This run uses the ASAP7 PDK with modified .lib files. The gates' delay, capacitance and power values were changed, so the results differ from those of the original ASAP7. The other PDK files (.lef, .gds, wire RC) are unchanged.

**config.mk**
```make
export PLATFORM = asap7
export DESIGN_NAME = fc_result_writer
export DESIGN_NICKNAME = d
export VERILOG_FILES = /design/src/rtl/fc_result_writer.sv
export SDC_FILE = /design/constraint.sdc
export NUM_CORES = 1
export LEC_CHECK = 0
export ABC_CLOCK_PERIOD_IN_PS = 460
export BUFFER_PORTS_ARGS = -buffer_cell BUFx2_ASAP7_75t_R
export CORE_ASPECT_RATIO = 1.75
export CORE_MARGIN = 3
export CORE_UTILIZATION = 47
export CORNER = TC
export DETAILED_ROUTE_END_ITERATION = 16
export PLACE_DENSITY = 0.71
export SYNTH_ARGS = -nofsm -noshare
export SYNTH_HDL_FRONTEND = slang
export SYNTH_SLANG_ARGS = --single-unit
export TC_NLDM_LIB_FILES = /design/modified/asap7sc7p5t_AO_RVT_TT_nldm_211120.lib /design/modified/asap7sc7p5t_INVBUF_RVT_TT_nldm_220122.lib /design/modified/asap7sc7p5t_OA_RVT_TT_nldm_211120.lib /design/modified/asap7sc7p5t_SIMPLE_RVT_TT_nldm_211120.lib /design/modified/asap7sc7p5t_SEQ_RVT_TT_nldm_220123.lib
```
**constraint.sdc**
```tcl
# times in ps, capacitances in fF
create_clock -name clk -period 460 [get_ports clk]
set_clock_uncertainty 5 [all_clocks]
set_input_delay 69 -clock clk [delete_from_list [all_inputs] [get_ports clk]]
set_output_delay 69 -clock clk [all_outputs]
set_load 0.5 [all_outputs]
```
**src/rtl/fc_result_writer.sv**
```systemverilog
// fc_result_writer
// Write-back mover for the fully-connected datapath. Each accepted result pair
// goes through optional ReLU and signed saturation to DWIDTH/2 bits per lane.
// The two lanes are packed {lane0, lane1} and written to consecutive BRAM
// addresses starting at a captured base address. One register stage separates
// acceptance from the BRAM write.
//
// Ports
//   clk, reset_n              clock, async active-low reset
//   i_run                     start pulse (honoured only in IDLE)
//   i_num_cnt                 words to write (captured on accepted i_run)
//   i_base_addr               first write address (captured on accepted i_run)
//   i_relu_en                 ReLU enable (captured on accepted i_run)
//   i_valid                   result pair strobe
//   i_result_0, i_result_1    signed core results, lane 0 / lane 1
//   addr_b, ce_b, we_b, d_b   BRAM write port
//   o_idle, o_running, o_done FSM status (o_done is a one-cycle pulse)
//   o_overflow                sticky: a valid arrived that could not be accepted
//   o_sat                     sticky: at least one lane was clipped
module fc_result_writer #(
    parameter int unsigned CNT_BIT   = 31,
    parameter int unsigned DWIDTH    = 32,
    parameter int unsigned AWIDTH    = 12,
    parameter int unsigned RES_WIDTH = 64
) (
    input  logic                        clk,
    input  logic                        reset_n,
    input  logic                        i_run,
    input  logic [CNT_BIT-1:0]          i_num_cnt,
    input  logic [AWIDTH-1:0]           i_base_addr,
    input  logic                        i_relu_en,
    input  logic                        i_valid,
    input  logic signed [RES_WIDTH-1:0] i_result_0,
    input  logic signed [RES_WIDTH-1:0] i_result_1,
    output logic [AWIDTH-1:0]           addr_b,
    output logic                        ce_b,
    output logic                        we_b,
    output logic [DWIDTH-1:0]           d_b,
    output logic                        o_idle,
    output logic                        o_running,
    output logic                        o_done,
    output logic                        o_overflow,
    output logic                        o_sat
);

    localparam int unsigned LW = DWIDTH / 2;

    localparam logic signed [RES_WIDTH-1:0] SAT_MAX =
        (RES_WIDTH'(1) <<< (LW - 1)) - RES_WIDTH'(1);
    // Two's complement: ~max is the most negative lane value.
    localparam logic signed [RES_WIDTH-1:0] SAT_MIN = ~SAT_MAX;

    typedef enum logic [1:0] {
        StIdle,
        StRun,
        StDone
    } state_t;

    state_t              r_state;
    logic [CNT_BIT-1:0]  r_num_cnt;
    logic [CNT_BIT-1:0]  r_acc_cnt;
    logic [CNT_BIT-1:0]  r_wr_cnt;
    logic [AWIDTH-1:0]   r_base;
    logic                r_relu_en;
    logic [AWIDTH-1:0]   r_addr;
    logic [DWIDTH-1:0]   r_data;
    logic                r_we;
    logic                r_idle;
    logic                r_running;
    logic                r_done;
    logic                r_overflow;
    logic                r_sat;

    logic                w_accept;
    logic                w_last_write;
    logic [LW:0]         w_lane0;
    logic [LW:0]         w_lane1;

    // Returns {clipped, lane value}.
    function automatic logic [LW:0] proc_lane(input logic signed [RES_WIDTH-1:0] v,
                                              input logic relu);
        logic signed [RES_WIDTH-1:0] t;
        t = (relu && v[RES_WIDTH-1]) ? '0 : v;
        if (t > SAT_MAX) begin
            return {1'b1, SAT_MAX[LW-1:0]};
        end else if (t < SAT_MIN) begin
            return {1'b1, SAT_MIN[LW-1:0]};
        end else begin
            return {1'b0, t[LW-1:0]};
        end
    endfunction

    always_comb begin
        w_accept = (r_state == StRun) && i_valid && (r_acc_cnt < r_num_cnt);
        // wr_cnt advances on acceptance, so during the final write it equals num_cnt.
        w_last_write = (r_state == StRun) && r_we && (r_wr_cnt == r_num_cnt);
        w_lane0 = proc_lane(i_result_0, r_relu_en);
        w_lane1 = proc_lane(i_result_1, r_relu_en);
    end

    always_ff @(posedge clk or negedge reset_n) begin
        if (!reset_n) begin
            r_state    <= StIdle;
            r_num_cnt  <= '0;
            r_acc_cnt  <= '0;
            r_wr_cnt   <= '0;
            r_base     <= '0;
            r_relu_en  <= 1'b0;
            r_addr     <= '0;
            r_data     <= '0;
            r_we       <= 1'b0;
            r_idle     <= 1'b1;
            r_running  <= 1'b0;
            r_done     <= 1'b0;
            r_overflow <= 1'b0;
            r_sat      <= 1'b0;
        end else begin
            r_we   <= 1'b0;
            r_done <= 1'b0;
            case (r_state)
                StIdle: begin
                    if (i_run) begin
                        r_num_cnt  <= i_num_cnt;
                        r_base     <= i_base_addr;
                        r_relu_en  <= i_relu_en;
                        r_overflow <= 1'b0;
                        r_sat      <= 1'b0;
                        r_idle     <= 1'b0;
                        if (i_num_cnt == '0) begin
                            r_state <= StDone;
                            r_done  <= 1'b1;
                        end else begin
                            r_state   <= StRun;
                            r_running <= 1'b1;
                        end
                    end
                end
                StRun: begin
                    if (w_accept) begin
                        r_data    <= {w_lane0[LW-1:0], w_lane1[LW-1:0]};
                        r_addr    <= r_base + r_wr_cnt[AWIDTH-1:0];
                        r_we      <= 1'b1;
                        r_acc_cnt <= r_acc_cnt + CNT_BIT'(1);
                        r_wr_cnt  <= r_wr_cnt + CNT_BIT'(1);
                        r_sat     <= r_sat | w_lane0[LW] | w_lane1[LW];
                    end
                    if (w_last_write) begin
                        r_state   <= StDone;
                        r_running <= 1'b0;
                        r_done    <= 1'b1;
                    end
                end
                StDone: begin
                    r_state   <= StIdle;
                    r_idle    <= 1'b1;
                    r_acc_cnt <= '0;
                    r_wr_cnt  <= '0;
                end
                default: begin
                    r_state   <= StIdle;
                    r_idle    <= 1'b1;
                    r_running <= 1'b0;
                end
            endcase
            // A dropped pair is flagged even on the cycle a new run is accepted.
            if (i_valid && !w_accept) begin
                r_overflow <= 1'b1;
            end
        end
    end

    assign addr_b     = r_addr;
    assign ce_b       = r_we;
    assign we_b       = r_we;
    assign d_b        = r_data;
    assign o_idle     = r_idle;
    assign o_running  = r_running;
    assign o_done     = r_done;
    assign o_overflow = r_overflow;
    assign o_sat      = r_sat;

endmodule

```
**asap7_excerpts/config.mk**
```make
# Some lines of asap7/config.mk
# The design's config.mk overrides what is set with ?=.
export DONT_USE_CELLS          = *x1p*_ASAP7* *xp*_ASAP7*
export DONT_USE_CELLS          += SDF* ICG*
export IO_PLACER_H             ?= M4
export IO_PLACER_V             ?= M5
export MIN_ROUTING_LAYER       ?= M2
export MIN_CLK_ROUTING_LAYER   ?= M4
export MAX_ROUTING_LAYER       ?= M7
```
**asap7_excerpts/tech.lef**
```lef
# Some lines of asap7/lef/asap7_tech_1x_201209.lef
LAYER M1
  TYPE ROUTING ;
  DIRECTION VERTICAL ;
  PITCH 0.036 ;
  WIDTH 0.018 ;
END M1
LAYER M2
  TYPE ROUTING ;
  DIRECTION HORIZONTAL ;
  WIDTH 0.018 ;
  PITCH 0.045 0.036 ;
END M2
LAYER M3
  TYPE ROUTING ;
  DIRECTION VERTICAL ;
  PITCH 0.036 ;
  WIDTH 0.018 ;
END M3
LAYER M4
  TYPE ROUTING ;
  DIRECTION HORIZONTAL ;
  PITCH 0.048 ;
  WIDTH 0.024 ;
END M4
LAYER M5
  TYPE ROUTING ;
  DIRECTION VERTICAL ;
  PITCH 0.048 ;
  WIDTH 0.024 ;
END M5
LAYER M6
  TYPE ROUTING ;
  DIRECTION HORIZONTAL ;
  PITCH 0.064 ;
  WIDTH 0.032 ;
END M6
LAYER M7
  TYPE ROUTING ;
  DIRECTION VERTICAL ;
  PITCH 0.064 ;
  WIDTH 0.032 ;
  TYPE ROUTING ;
  DIRECTION VERTICAL ;
END M7
# Some lines of asap7/lef/asap7sc7p5t_28_R_1x_220121a.lef
SITE asap7sc7p5t
  CLASS CORE ;
  SIZE 0.054 BY 0.270 ;
END asap7sc7p5t
```
**asap7_excerpts/setRC.tcl**
```tcl
# Some lines of asap7/setRC.tcl
# Resistance in kohm and capacitance in fF, per um of wire. Final timing uses extracted values instead.
set_layer_rc -layer M2 -resistance 4.62311E-02 -capacitance 1.84542E-01
set_layer_rc -layer M3 -resistance 3.63251E-02 -capacitance 1.53955E-01
set_layer_rc -layer M4 -resistance 2.03083E-02 -capacitance 1.89434E-01
set_layer_rc -layer M5 -resistance 1.93005E-02 -capacitance 1.71593E-01
set_layer_rc -layer M6 -resistance 1.18619E-02 -capacitance 1.76146E-01
set_layer_rc -layer M7 -resistance 1.25311E-02 -capacitance 1.47030E-01
set_wire_rc -signal -resistance 3.23151E-02 -capacitance 1.73323E-01
set_wire_rc -clock -resistance 5.13971E-02 -capacitance 1.44549E-01
```
**asap7_excerpts/modified/cells.lib**
```liberty
/* Modified .lib (not the original ASAP7 values) */
/* An excerpt, not the whole library; the values are the modified ones that the flow read. It holds,
   for a selection of cell families, the type with the most instances after synthesis. Some cells of
   the worst setup path after layout are included. Some of that path's arcs have their delay table,
   with only the index points near the path's slews and loads. Where several tables fit an arc's
   edges, the slowest sets its delay; tables that set no delay on this path are left out. Further
   tables are examples, with their first few index points only. Units and nominal conditions, the
   same in each file, are given once. Other cells, attributes and tables are omitted. */
/* /design/modified/asap7sc7p5t_AO_RVT_TT_nldm_211120.lib (modified) */
library (asap7sc7p5t_AO_RVT_TT_nldm_211120) {
  delay_model : table_lookup;
  capacitive_load_unit (1,ff);
  leakage_power_unit : "1pW";
  time_unit : "1ps";
  voltage_unit : "1V";
  nom_voltage : 0.7;
  lu_table_template (delay_template_7x7_x1) {
    variable_1 : input_net_transition;
    variable_2 : total_output_net_capacitance;
  }
  power_lut_template (power_template_7x7_x1) {
    variable_1 : input_transition_time;
    variable_2 : total_output_net_capacitance;
  }
  cell (AO21x1_ASAP7_75t_R) {
    area : 0.08748;
    leakage_power () {
      value : 74.0131;
    }
    pin (Y) {
      direction : output;
      function : "(A1 * A2) + (B)";
      max_capacitance : 46.08;
      timing () {
        related_pin : "B";
        timing_sense : positive_unate;
        timing_type : combinational;
        when : "(!A1 * A2)";
        cell_rise (delay_template_7x7_x1) {
          index_1 ("20, 40, 80, 160");
          index_2 ("0.72, 1.44, 2.88");
          values ( \
            "14.2319, 16.619, 21.1344", \
            "17.4248, 19.8498, 24.4138", \
            "21.7607, 24.2459, 28.7803", \
            "27.3766, 30.0165, 34.6314" \
          );
        }
      }
      internal_power () {
        related_pin : "B";
        when : "(!A1 * !A2)";
        rise_power (power_template_7x7_x1) {
          index_1 ("5, 10");
          index_2 ("0.72, 1.44, 2.88");
          values ( \
            "0.0818683, 0.0851521, 0.0878405", \
            "0.0784987, 0.081597, 0.0843842" \
          );
        }
      }
    }
    pin (A1) {
      direction : input;
      capacitance : 0.44482;
    }
    pin (A2) {
      direction : input;
      capacitance : 0.456016;
    }
    pin (B) {
      direction : input;
      capacitance : 0.45659;
    }
  }
}
/* /design/modified/asap7sc7p5t_INVBUF_RVT_TT_nldm_220122.lib (modified) */
library (asap7sc7p5t_INVBUF_RVT_TT_nldm_211120) {
  lu_table_template (delay_template_7x7_x1) {
    variable_1 : input_net_transition;
    variable_2 : total_output_net_capacitance;
  }
  cell (BUFx2_ASAP7_75t_R) {
    area : 0.0729;
    leakage_power () {
      value : 113.234;
    }
    pin (Y) {
      direction : output;
      function : "A";
      max_capacitance : 92.16;
    }
    pin (A) {
      direction : input;
      capacitance : 0.45948;
    }
  }
  cell (BUFx3_ASAP7_75t_R) {
    area : 0.08748;
    pin (Y) {
      direction : output;
      function : "A";
      max_capacitance : 92.16;
      timing () {
        related_pin : "A";
        timing_sense : positive_unate;
        timing_type : combinational;
        cell_rise (delay_template_7x7_x1) {
          index_1 ("40, 80");
          index_2 ("11.52, 23.04, 46.08");
          values ( \
            "37.412, 51.6882, 79.9569", \
            "44.1403, 58.4431, 86.7767" \
          );
        }
      }
    }
    pin (A) {
      direction : input;
      capacitance : 0.541447;
    }
  }
  cell (INVx1_ASAP7_75t_R) {
    area : 0.04374;
    leakage_power () {
      value : 25.5794;
    }
    pin (Y) {
      direction : output;
      function : "!A";
      max_capacitance : 46.08;
      timing () {
        related_pin : "A";
        timing_sense : negative_unate;
        timing_type : combinational;
        cell_rise (delay_template_7x7_x1) {
          index_1 ("20, 40, 80");
          index_2 ("1.44, 2.88, 5.76");
          values ( \
            "9.16116, 12.6988, 19.4745", \
            "12.4192, 16.9417, 23.9771", \
            "16.874, 23.2444, 32.5918" \
          );
        }
      }
    }
    pin (A) {
      direction : input;
      capacitance : 0.644725;
    }
  }
}
/* /design/modified/asap7sc7p5t_OA_RVT_TT_nldm_211120.lib (modified) */
library (asap7sc7p5t_OA_RVT_TT_nldm_211120) {
  lu_table_template (delay_template_7x7_x1) {
    variable_1 : input_net_transition;
    variable_2 : total_output_net_capacitance;
  }
  power_lut_template (power_template_7x7_x1) {
    variable_1 : input_transition_time;
    variable_2 : total_output_net_capacitance;
  }
  cell (OA211x2_ASAP7_75t_R) {
    area : 0.11664;
    leakage_power () {
      value : 117.25;
    }
    pin (Y) {
      direction : output;
      function : "(A1 * B * C) + (A2 * B * C)";
      max_capacitance : 92.16;
      internal_power () {
        related_pin : "C";
        when : "(!A1 * A2 * B)";
        rise_power (power_template_7x7_x1) {
          index_1 ("5, 10, 20");
          index_2 ("1.44, 2.88");
          values ( \
            "0.164206, 0.1696", \
            "0.162486, 0.168001", \
            "0.161261, 0.166353" \
          );
        }
      }
    }
    pin (A1) {
      direction : input;
      capacitance : 0.414878;
    }
    pin (A2) {
      direction : input;
      capacitance : 0.439372;
    }
    pin (B) {
      direction : input;
      capacitance : 0.33474;
    }
    pin (C) {
      direction : input;
      capacitance : 0.343786;
    }
  }
  cell (OA21x2_ASAP7_75t_R) {
    area : 0.10206;
    pin (Y) {
      direction : output;
      function : "(A1 * B) + (A2 * B)";
      max_capacitance : 92.16;
      timing () {
        related_pin : "B";
        timing_sense : positive_unate;
        timing_type : combinational;
        when : "(A1 * !A2)";
        cell_rise (delay_template_7x7_x1) {
          index_1 ("5, 10, 20");
          index_2 ("1.44, 2.88, 5.76");
          values ( \
            "12.4219, 14.5182, 18.1543", \
            "13.0779, 15.1732, 18.8172", \
            "14.3825, 16.4744, 20.1118" \
          );
        }
      }
    }
    pin (A1) {
      direction : input;
      capacitance : 0.471481;
    }
    pin (A2) {
      direction : input;
      capacitance : 0.497157;
    }
    pin (B) {
      direction : input;
      capacitance : 0.486756;
    }
  }
}
/* /design/modified/asap7sc7p5t_SIMPLE_RVT_TT_nldm_211120.lib (modified) */
library (asap7sc7p5t_SIMPLE_RVT_TT_nldm_211120) {
  lu_table_template (delay_template_7x7_x1) {
    variable_1 : input_net_transition;
    variable_2 : total_output_net_capacitance;
  }
  cell (AND2x2_ASAP7_75t_R) {
    area : 0.08748;
    pin (Y) {
      direction : output;
      function : "(A * B)";
      max_capacitance : 92.16;
      timing () {
        related_pin : "A";
        timing_sense : positive_unate;
        timing_type : combinational;
        cell_rise (delay_template_7x7_x1) {
          index_1 ("10, 20");
          index_2 ("1.44, 2.88");
          values ( \
            "22.0954, 25.9191", \
            "24.5663, 28.3835" \
          );
        }
      }
    }
    pin (A) {
      direction : input;
      capacitance : 0.439827;
    }
    pin (B) {
      direction : input;
      capacitance : 0.478953;
    }
  }
  cell (AND4x1_ASAP7_75t_R) {
    area : 0.10206;
    leakage_power () {
      value : 48.8277;
    }
    pin (Y) {
      direction : output;
      function : "(A * B * C * D)";
      max_capacitance : 46.08;
    }
    pin (A) {
      direction : input;
      capacitance : 0.541104;
    }
    pin (B) {
      direction : input;
      capacitance : 0.502794;
    }
    pin (C) {
      direction : input;
      capacitance : 0.499867;
    }
    pin (D) {
      direction : input;
      capacitance : 0.516679;
    }
  }
  cell (MAJx2_ASAP7_75t_R) {
    area : 0.13122;
    leakage_power () {
      value : 165.178;
    }
    pin (Y) {
      direction : output;
      function : "(A * B) + (A * C) + (B * C)";
      max_capacitance : 92.16;
      timing () {
        related_pin : "A";
        timing_sense : positive_unate;
        timing_type : combinational;
        cell_rise (delay_template_7x7_x1) {
          index_1 ("5, 10");
          index_2 ("1.44, 2.88");
          values ( \
            "12.6478, 14.8921", \
            "13.5087, 15.7486" \
          );
        }
      }
    }
    pin (A) {
      direction : input;
      capacitance : 0.615547;
    }
    pin (B) {
      direction : input;
      capacitance : 1.16154;
    }
    pin (C) {
      direction : input;
      capacitance : 0.98778;
    }
  }
  cell (NAND2x1_ASAP7_75t_R) {
    area : 0.08748;
    leakage_power () {
      value : 57.4784;
    }
    pin (Y) {
      direction : output;
      function : "(!A) + (!B)";
      max_capacitance : 46.08;
      timing () {
        related_pin : "A";
        timing_sense : negative_unate;
        timing_type : combinational;
        cell_rise (delay_template_7x7_x1) {
          index_1 ("5, 10");
          index_2 ("0.72, 1.44, 2.88");
          values ( \
            "8.09414, 10.4062, 14.9158", \
            "9.43215, 11.8201, 16.3146" \
          );
        }
      }
    }
    pin (A) {
      direction : input;
      capacitance : 0.762441;
    }
    pin (B) {
      direction : input;
      capacitance : 0.762555;
    }
  }
  cell (NOR2x1_ASAP7_75t_R) {
    area : 0.08748;
    leakage_power () {
      value : 63.1884;
    }
    pin (Y) {
      direction : output;
      function : "(!A * !B)";
      max_capacitance : 46.08;
      timing () {
        related_pin : "A";
        timing_sense : negative_unate;
        timing_type : combinational;
        cell_rise (delay_template_7x7_x1) {
          index_1 ("5, 10");
          index_2 ("0.72, 1.44, 2.88");
          values ( \
            "7.21701, 9.39869, 13.6966", \
            "8.38622, 10.5851, 14.9054" \
          );
        }
      }
    }
    pin (A) {
      direction : input;
      capacitance : 1.05143;
    }
    pin (B) {
      direction : input;
      capacitance : 1.06804;
    }
  }
  cell (OR2x2_ASAP7_75t_R) {
    area : 0.08748;
    pin (Y) {
      direction : output;
      function : "(A) + (B)";
      max_capacitance : 92.16;
      timing () {
        related_pin : "A";
        timing_sense : positive_unate;
        timing_type : combinational;
        cell_rise (delay_template_7x7_x1) {
          index_1 ("5, 10, 20, 40");
          index_2 ("2.88, 5.76");
          values ( \
            "15.9106, 20.3001", \
            "17.2053, 21.5968", \
            "19.6227, 24.0124", \
            "23.9461, 28.3434" \
          );
        }
      }
    }
    pin (A) {
      direction : input;
      capacitance : 0.380038;
    }
    pin (B) {
      direction : input;
      capacitance : 0.390573;
    }
  }
  cell (OR4x1_ASAP7_75t_R) {
    area : 0.10206;
    leakage_power () {
      value : 45.3017;
    }
    pin (Y) {
      direction : output;
      function : "(A) + (B) + (C) + (D)";
      max_capacitance : 46.08;
    }
    pin (A) {
      direction : input;
      capacitance : 0.447131;
    }
    pin (B) {
      direction : input;
      capacitance : 0.413891;
    }
    pin (C) {
      direction : input;
      capacitance : 0.410833;
    }
    pin (D) {
      direction : input;
      capacitance : 0.425424;
    }
  }
  cell (TIEHIx1_ASAP7_75t_R) {
    area : 0.04374;
    leakage_power () {
      value : 0.780381;
    }
    pin (H) {
      direction : output;
      function : "1";
    }
  }
  cell (XOR2x2_ASAP7_75t_R) {
    area : 0.16038;
    leakage_power () {
      value : 162.721;
    }
    pin (Y) {
      direction : output;
      function : "(A * !B) + (!A * B)";
      max_capacitance : 92.16;
      timing () {
        related_pin : "A";
        timing_sense : positive_unate;
        timing_type : combinational;
        when : "!B";
        cell_rise (delay_template_7x7_x1) {
          index_1 ("5, 10, 20");
          index_2 ("1.44, 2.88, 5.76");
          values ( \
            "17.022, 19.9089, 24.8565", \
            "17.9134, 20.7983, 25.7458", \
            "19.5663, 22.4377, 27.368" \
          );
        }
      }
    }
    pin (A) {
      direction : input;
      capacitance : 0.966879;
    }
    pin (B) {
      direction : input;
      capacitance : 1.02063;
    }
  }
}
/* /design/modified/asap7sc7p5t_SEQ_RVT_TT_nldm_220123.lib (modified) */
library (asap7sc7p5t_SEQ_RVT_TT_nldm_220123) {
  lu_table_template (delay_template_7x7) {
    variable_1 : input_net_transition;
    variable_2 : total_output_net_capacitance;
  }
  power_lut_template (passive_power_template_7x1) {
    variable_1 : input_transition_time;
  }
  cell (DFFASRHQNx1_ASAP7_75t_R) {
    area : 0.37908;
    leakage_power () {
      value : 201.988;
    }
    pin (QN) {
      direction : output;
      function : "IQN";
      max_capacitance : 46.08;
      timing () {
        related_pin : "CLK";
        timing_sense : non_unate;
        timing_type : rising_edge;
        cell_fall (delay_template_7x7) {
          index_1 ("5, 10, 20");
          index_2 ("1.44, 2.88, 5.76, 11.52");
          values ( \
            "37.7865, 43.6905, 52.4194, 66.469", \
            "38.9076, 44.8145, 53.5434, 67.5961", \
            "41.091, 46.999, 55.7295, 69.7833" \
          );
        }
      }
    }
    pin (CLK) {
      direction : input;
      capacitance : 0.449012;
      internal_power () {
        when : "(!D * !RESETN * !SETN * !QN)";
        rise_power (passive_power_template_7x1) {
          index_1 ("5, 10, 20");
          values ( \
            "0.256333, 0.253544, 0.248859" \
          );
        }
      }
    }
    pin (D) {
      direction : input;
      capacitance : 0.544829;
    }
    pin (RESETN) {
      direction : input;
      capacitance : 0.717596;
    }
    pin (SETN) {
      direction : input;
      capacitance : 1.04707;
    }
    ff (IQN,IQNN) {
      clear : "!SETN";
      clocked_on : "CLK";
      next_state : "!D";
      preset : "!RESETN";
    }
  }
}
```
(results with the modified .lib)
; Use of the excerpt's cells after synthesis
[synth_cells_by_type]
columns = cell_type, n, area_um2
row1 = DFFASRHQNx1, 158, 59.895
row2 = INVx1, 117, 5.118
row3 = AO21x1, 99, 8.661
row4 = BUFx2, 88, 6.415
row5 = OA211x2, 68, 7.932
row6 = NOR2x1, 61, 5.336
row7 = OR4x1, 52, 5.307
row8 = XOR2x2, 31, 4.972
row9 = AND4x1, 28, 2.858
row10 = OA21x2, 24, 2.449
row11 = OR2x2, 22, 1.925
row12 = MAJx2, 21, 2.756
row13 = AND2x2, 20, 1.750
row14 = NAND2x1, 20, 1.750
row15 = BUFx3, 4, 0.350
row16 = TIEHIx1, 1, 0.044
row17 = other types (25), 215, 25.880
row18 = total, 1029, 143.394

; Worst setup path after layout, arc by arc
; Extracted parasitics: loads include the wires, and delays are computed at the effective capacitance, not at the whole load.
[layout_launch]
path_type = register to register
launch_clock_arrival_ps = 73.1
[layout_arcs]
columns = cell_type, arc, edges, input_wire_delay_ps, input_slew_ps, fanout, load_cap_fF, arc_delay_ps, out_arrival_ps
row1 = DFFASRHQNx1, CLK -> QN, rise -> fall, 0.0, 11.8, 7, 4.85, 51.0, 124.1
row2 = INVx1, A -> Y, fall -> rise, 0.2, 34.9, 3, 2.04, 13.3, 137.5
row3 = OA222x2, B2 -> Y, rise -> rise, 0.2, 16.2, 1, 0.53, 19.3, 157.0
row4 = AND5x1, E -> Y, rise -> rise, 0.0, 6.7, 2, 1.64, 46.7, 203.8
row5 = AND2x2, B -> Y, rise -> rise, 0.3, 25.4, 2, 1.32, 26.6, 230.7
row6 = AND2x2, A -> Y, rise -> rise, 0.2, 12.2, 1, 0.53, 20.2, 251.1
row7 = OA21x2, B -> Y, rise -> rise, 0.0, 8.4, 8, 5.70, 17.9, 269.0
row8 = OR2x2, A -> Y, rise -> rise, 1.0, 18.7, 7, 5.21, 22.7, 292.6
row9 = BUFx6f, A -> Y, rise -> rise, 0.4, 20.3, 43, 34.39, 30.5, 323.6
row10 = BUFx3, A -> Y, rise -> rise, 8.1, 62.3, 24, 14.83, 43.0, 374.6
row11 = AO21x1, B -> Y, rise -> rise, 3.2, 49.5, 1, 0.54, 17.8, 395.6
row12 = OA21x2, B -> Y, rise -> rise, 0.0, 7.2, 1, 0.65, 11.5, 407.2
[layout_capture]
arrival_time_ps = 407.2
t_required_ps = 509.7
path_slack_ps = 102.5

(results with the modified .lib)
==> results.txt <==
Status - complete, no violations
Crit-path max FO - 43
Arr. time, crit path - 407 ps
CP Launch Point - r_acc_cnt[24]$_DFFE_PN0P_
Share of the synthesized area in the top cell type - 0.418
R2R Path End - addr_b[0]$_DFFE_PN0P_
Clock sink count - 158
Vias per cell - 7.31
First-pass GRT wire length - 5830 µm
CTS Buffer Depth - 2
Final Power - 1.62 mW
Peak Freq - 2.80 GHz
Nets - 1,528
Worst stage delay on the critical path - 51 ps
CP max stage cell - DFFASRHQNx1
Die W - 19.2 µm
HP Class - in -> reg
Row cnt - 84
M2 GRT Util - 0.164
CP Data Required Time - 510 ps
Synthesis-to-layout area growth - 20.2%
Yosys top cell by area - DFFASRHQNx1
Seq/Total Area, Yosys - 0.418
Least-Margin Pin Slew - 277 ps
Final core occ - 0.577
Worst r2r src - r_acc_cnt[24]$_DFFE_PN0P_
Synth warnings - 1
Cell Area, Synth - 143 µm²
Critical path, cell by cell - INVx1 > OA222x2 > AND5x1 > AND2x2 > AND2x2 > OA21x2 > OR2x2 > BUFx6f > BUFx3 > AO21x1 > OA21x2
Tmin final - 358 ps
Hpwl dp - 3210 µm
Buf/Inv on CP - 3
Post-CTS setup repair buffer count - 0
RSZ-0062 raised after global routing - false
Period utilization - 0.777
Post_cts resized - 0
M4 usage - 0.0477
Cell count after synthesis - 1,029
Pwr dens - 9430 nW/µm²
Vias - 11.2k
Final Hold Slack - 10.5 ps
Number of global-route vias before repair - 10.2k
Most crowded layer after global routing - M2
Wirelength, routed - 3940 µm
Largest net degree at the start of global routing - 85
Pre-CTS setup slack - 116 ps
Worst setup margin - 102 ps
Peak supply drop - 3.35 mV
Max_cap viols - 0
Initial DRC count - 295
Final ANT Viol Nets - 0
Final setup fails - 0
Setup TNS - 0 ps
Ys async rst share - 1.00
Main flop type after synthesis - DFFASRHQNx1
Placed cell count - 1,497
Top cells by count, synth - DFFASRHQNx1 (158), INVx1 (117), AO21x1 (99), BUFx2 (88), OA211x2 (68)
Number of buffers created by CTS - 17
Avg Inst Size Synth - 0.139 µm²
Routed WL per cell - 2.57 µm
DP Area - 166 µm²
M3 Resource Use GR - 0.160
Hold buffers post-CTS - 0
Leakage - 86.5 nW
Input/output buffers - 226
GPL Wtd Cong - 0.617
Final Max Tran Viols - 0
CTS tree - built
Worst-skew pair later-pin latency - 74 ps
Synth Register Bits - 158
Crit path kind - reg -> reg
CP startpoint kind - flip-flop
Crit end category - flip-flop
Starting Density - 0.480
Worst relative slew slack - 0.133
Reg clk slew, reported paths - 12 ps
GR Overflow Total - 0
# DRC - 0
Hold Violations, Final - 0
Io pins - 227
Layout cell share with drive strength beyond 1 - 0.360
Clock root buffer master - BUFx8
Post-Layout Cell Count - 1,529
H-Tree Depth - 4
Synth top area cells - DFFASRHQNx1 (42%), AO21x1 (6.0%), OA211x2 (5.5%)
Core region area - 299 µm²
Full die area - 559 µm²
Design area - 172 µm²
Worst path depth - 11
Cell variety after synth - 41
Ant. Diodes - 0
Most numerous cell in the Yosys netlist - DFFASRHQNx1
Drt pass-1 iters - 4
Top cell family by delay on the critical path - simple AND/OR/NAND/NOR gates
R2R depth - 11
Critical Path End - addr_b[0]$_DFFE_PN0P_
Setup slack, reg-to-reg - 102 ps
Tot GR Track Use - 0.0832
DIE HEIGHT - 29.1 µm
-- layout by cell type, fill, tap and decap left out, types with 20 or more instances in the layout --
cell type	n
TIEHIx1	158
OR4x1	52
BUFx2	226
OR3x1	43
XOR2x2	31
AO21x1	99
AND4x1	28
INVx1	117
NOR2x1	61
OA211x2	68
MAJx2	21
DFFASRHQNx1	158
OA21x2	24
AND2x2	20
OR2x2	22
XNOR2x2	22
NAND2x1	20
OAI21x1	45
-- sequential cells by signal, indices dropped and copies added (netlist names), 2 cells and up --
signal and count:
d_b 32, r_acc_cnt 31, r_num_cnt 31, r_wr_cnt 31
addr_b 12, r_base 12, r_state 2
-- routing by layer --
| layer | share of wire | routed length, µm |
|---|---|---|
| M2 | 0.33 | 1300 |
| M3 | 0.46 | 1820 |
| M4 | 0.15 | 572 |
| M5 | 0.060 | 236 |
| M6 | 0 | 0 |
| M7 | 0 | 0 |
-- cell families after synthesis --
group / share of synthesized area
and+or+nand+nor: 0.194
AOI/OAI and AO/OA: 0.216
buffers and inverters: 0.0882
DFF: 0.418
xor gates and xnor gates: 0.0593
adders and majority gates: 0.0249
other: 0.000305
-- report_power, final --
part / switching (mW) / total, mW / internal (mW) / leakage (nW)
sequential: 0.111 / 0.577 / 0.466 / 18.0
clock: 0.184 / 0.473 / 0.289 / 7.90
combinational: 0.235 / 0.575 / 0.341 / 60.7
total: 0.530 / 1.62 / 1.09 / 86.5
-- area by class of cell --
type / count / area, µm²
clock inverter: 13 / 1.22
inverter: 118 / 5.18
fill: 1626 / 126
clock buffer: 19 / 5.50
timing repair buffer: 240 / 18.0
tap: 168 / 4.90
sequential: 158 / 59.9
multi-input combinational: 655 / 70.8
tie: 158 / 6.91
-- how the worst min path moves through the flow --
| stage | start | end | slack [ps] | cells past startpoint |
|---|---|---|---|---|
| after floorplan | o_idle$_DFFE_PN1P_ | o_idle$_DFFE_PN1P_ | 31 | 1 |
| final | i_num_cnt[30] | r_num_cnt[30]$_DFFE_PN0P_ | 11 | 2 |
| after global placement | r_acc_cnt[11]$_DFFE_PN0P_ | r_acc_cnt[11]$_DFFE_PN0P_ | 34 | 1 |
| after global routing | i_num_cnt[29] | r_num_cnt[29]$_DFFE_PN0P_ | 8 | 2 |
| after CTS | i_num_cnt[4] | r_num_cnt[4]$_DFFE_PN0P_ | 6 | 2 |
| after detailed placement | o_idle$_DFFE_PN1P_ | o_idle$_DFFE_PN1P_ | 35 | 1 |
Note: power is estimated with default switching activity, not from simulation.
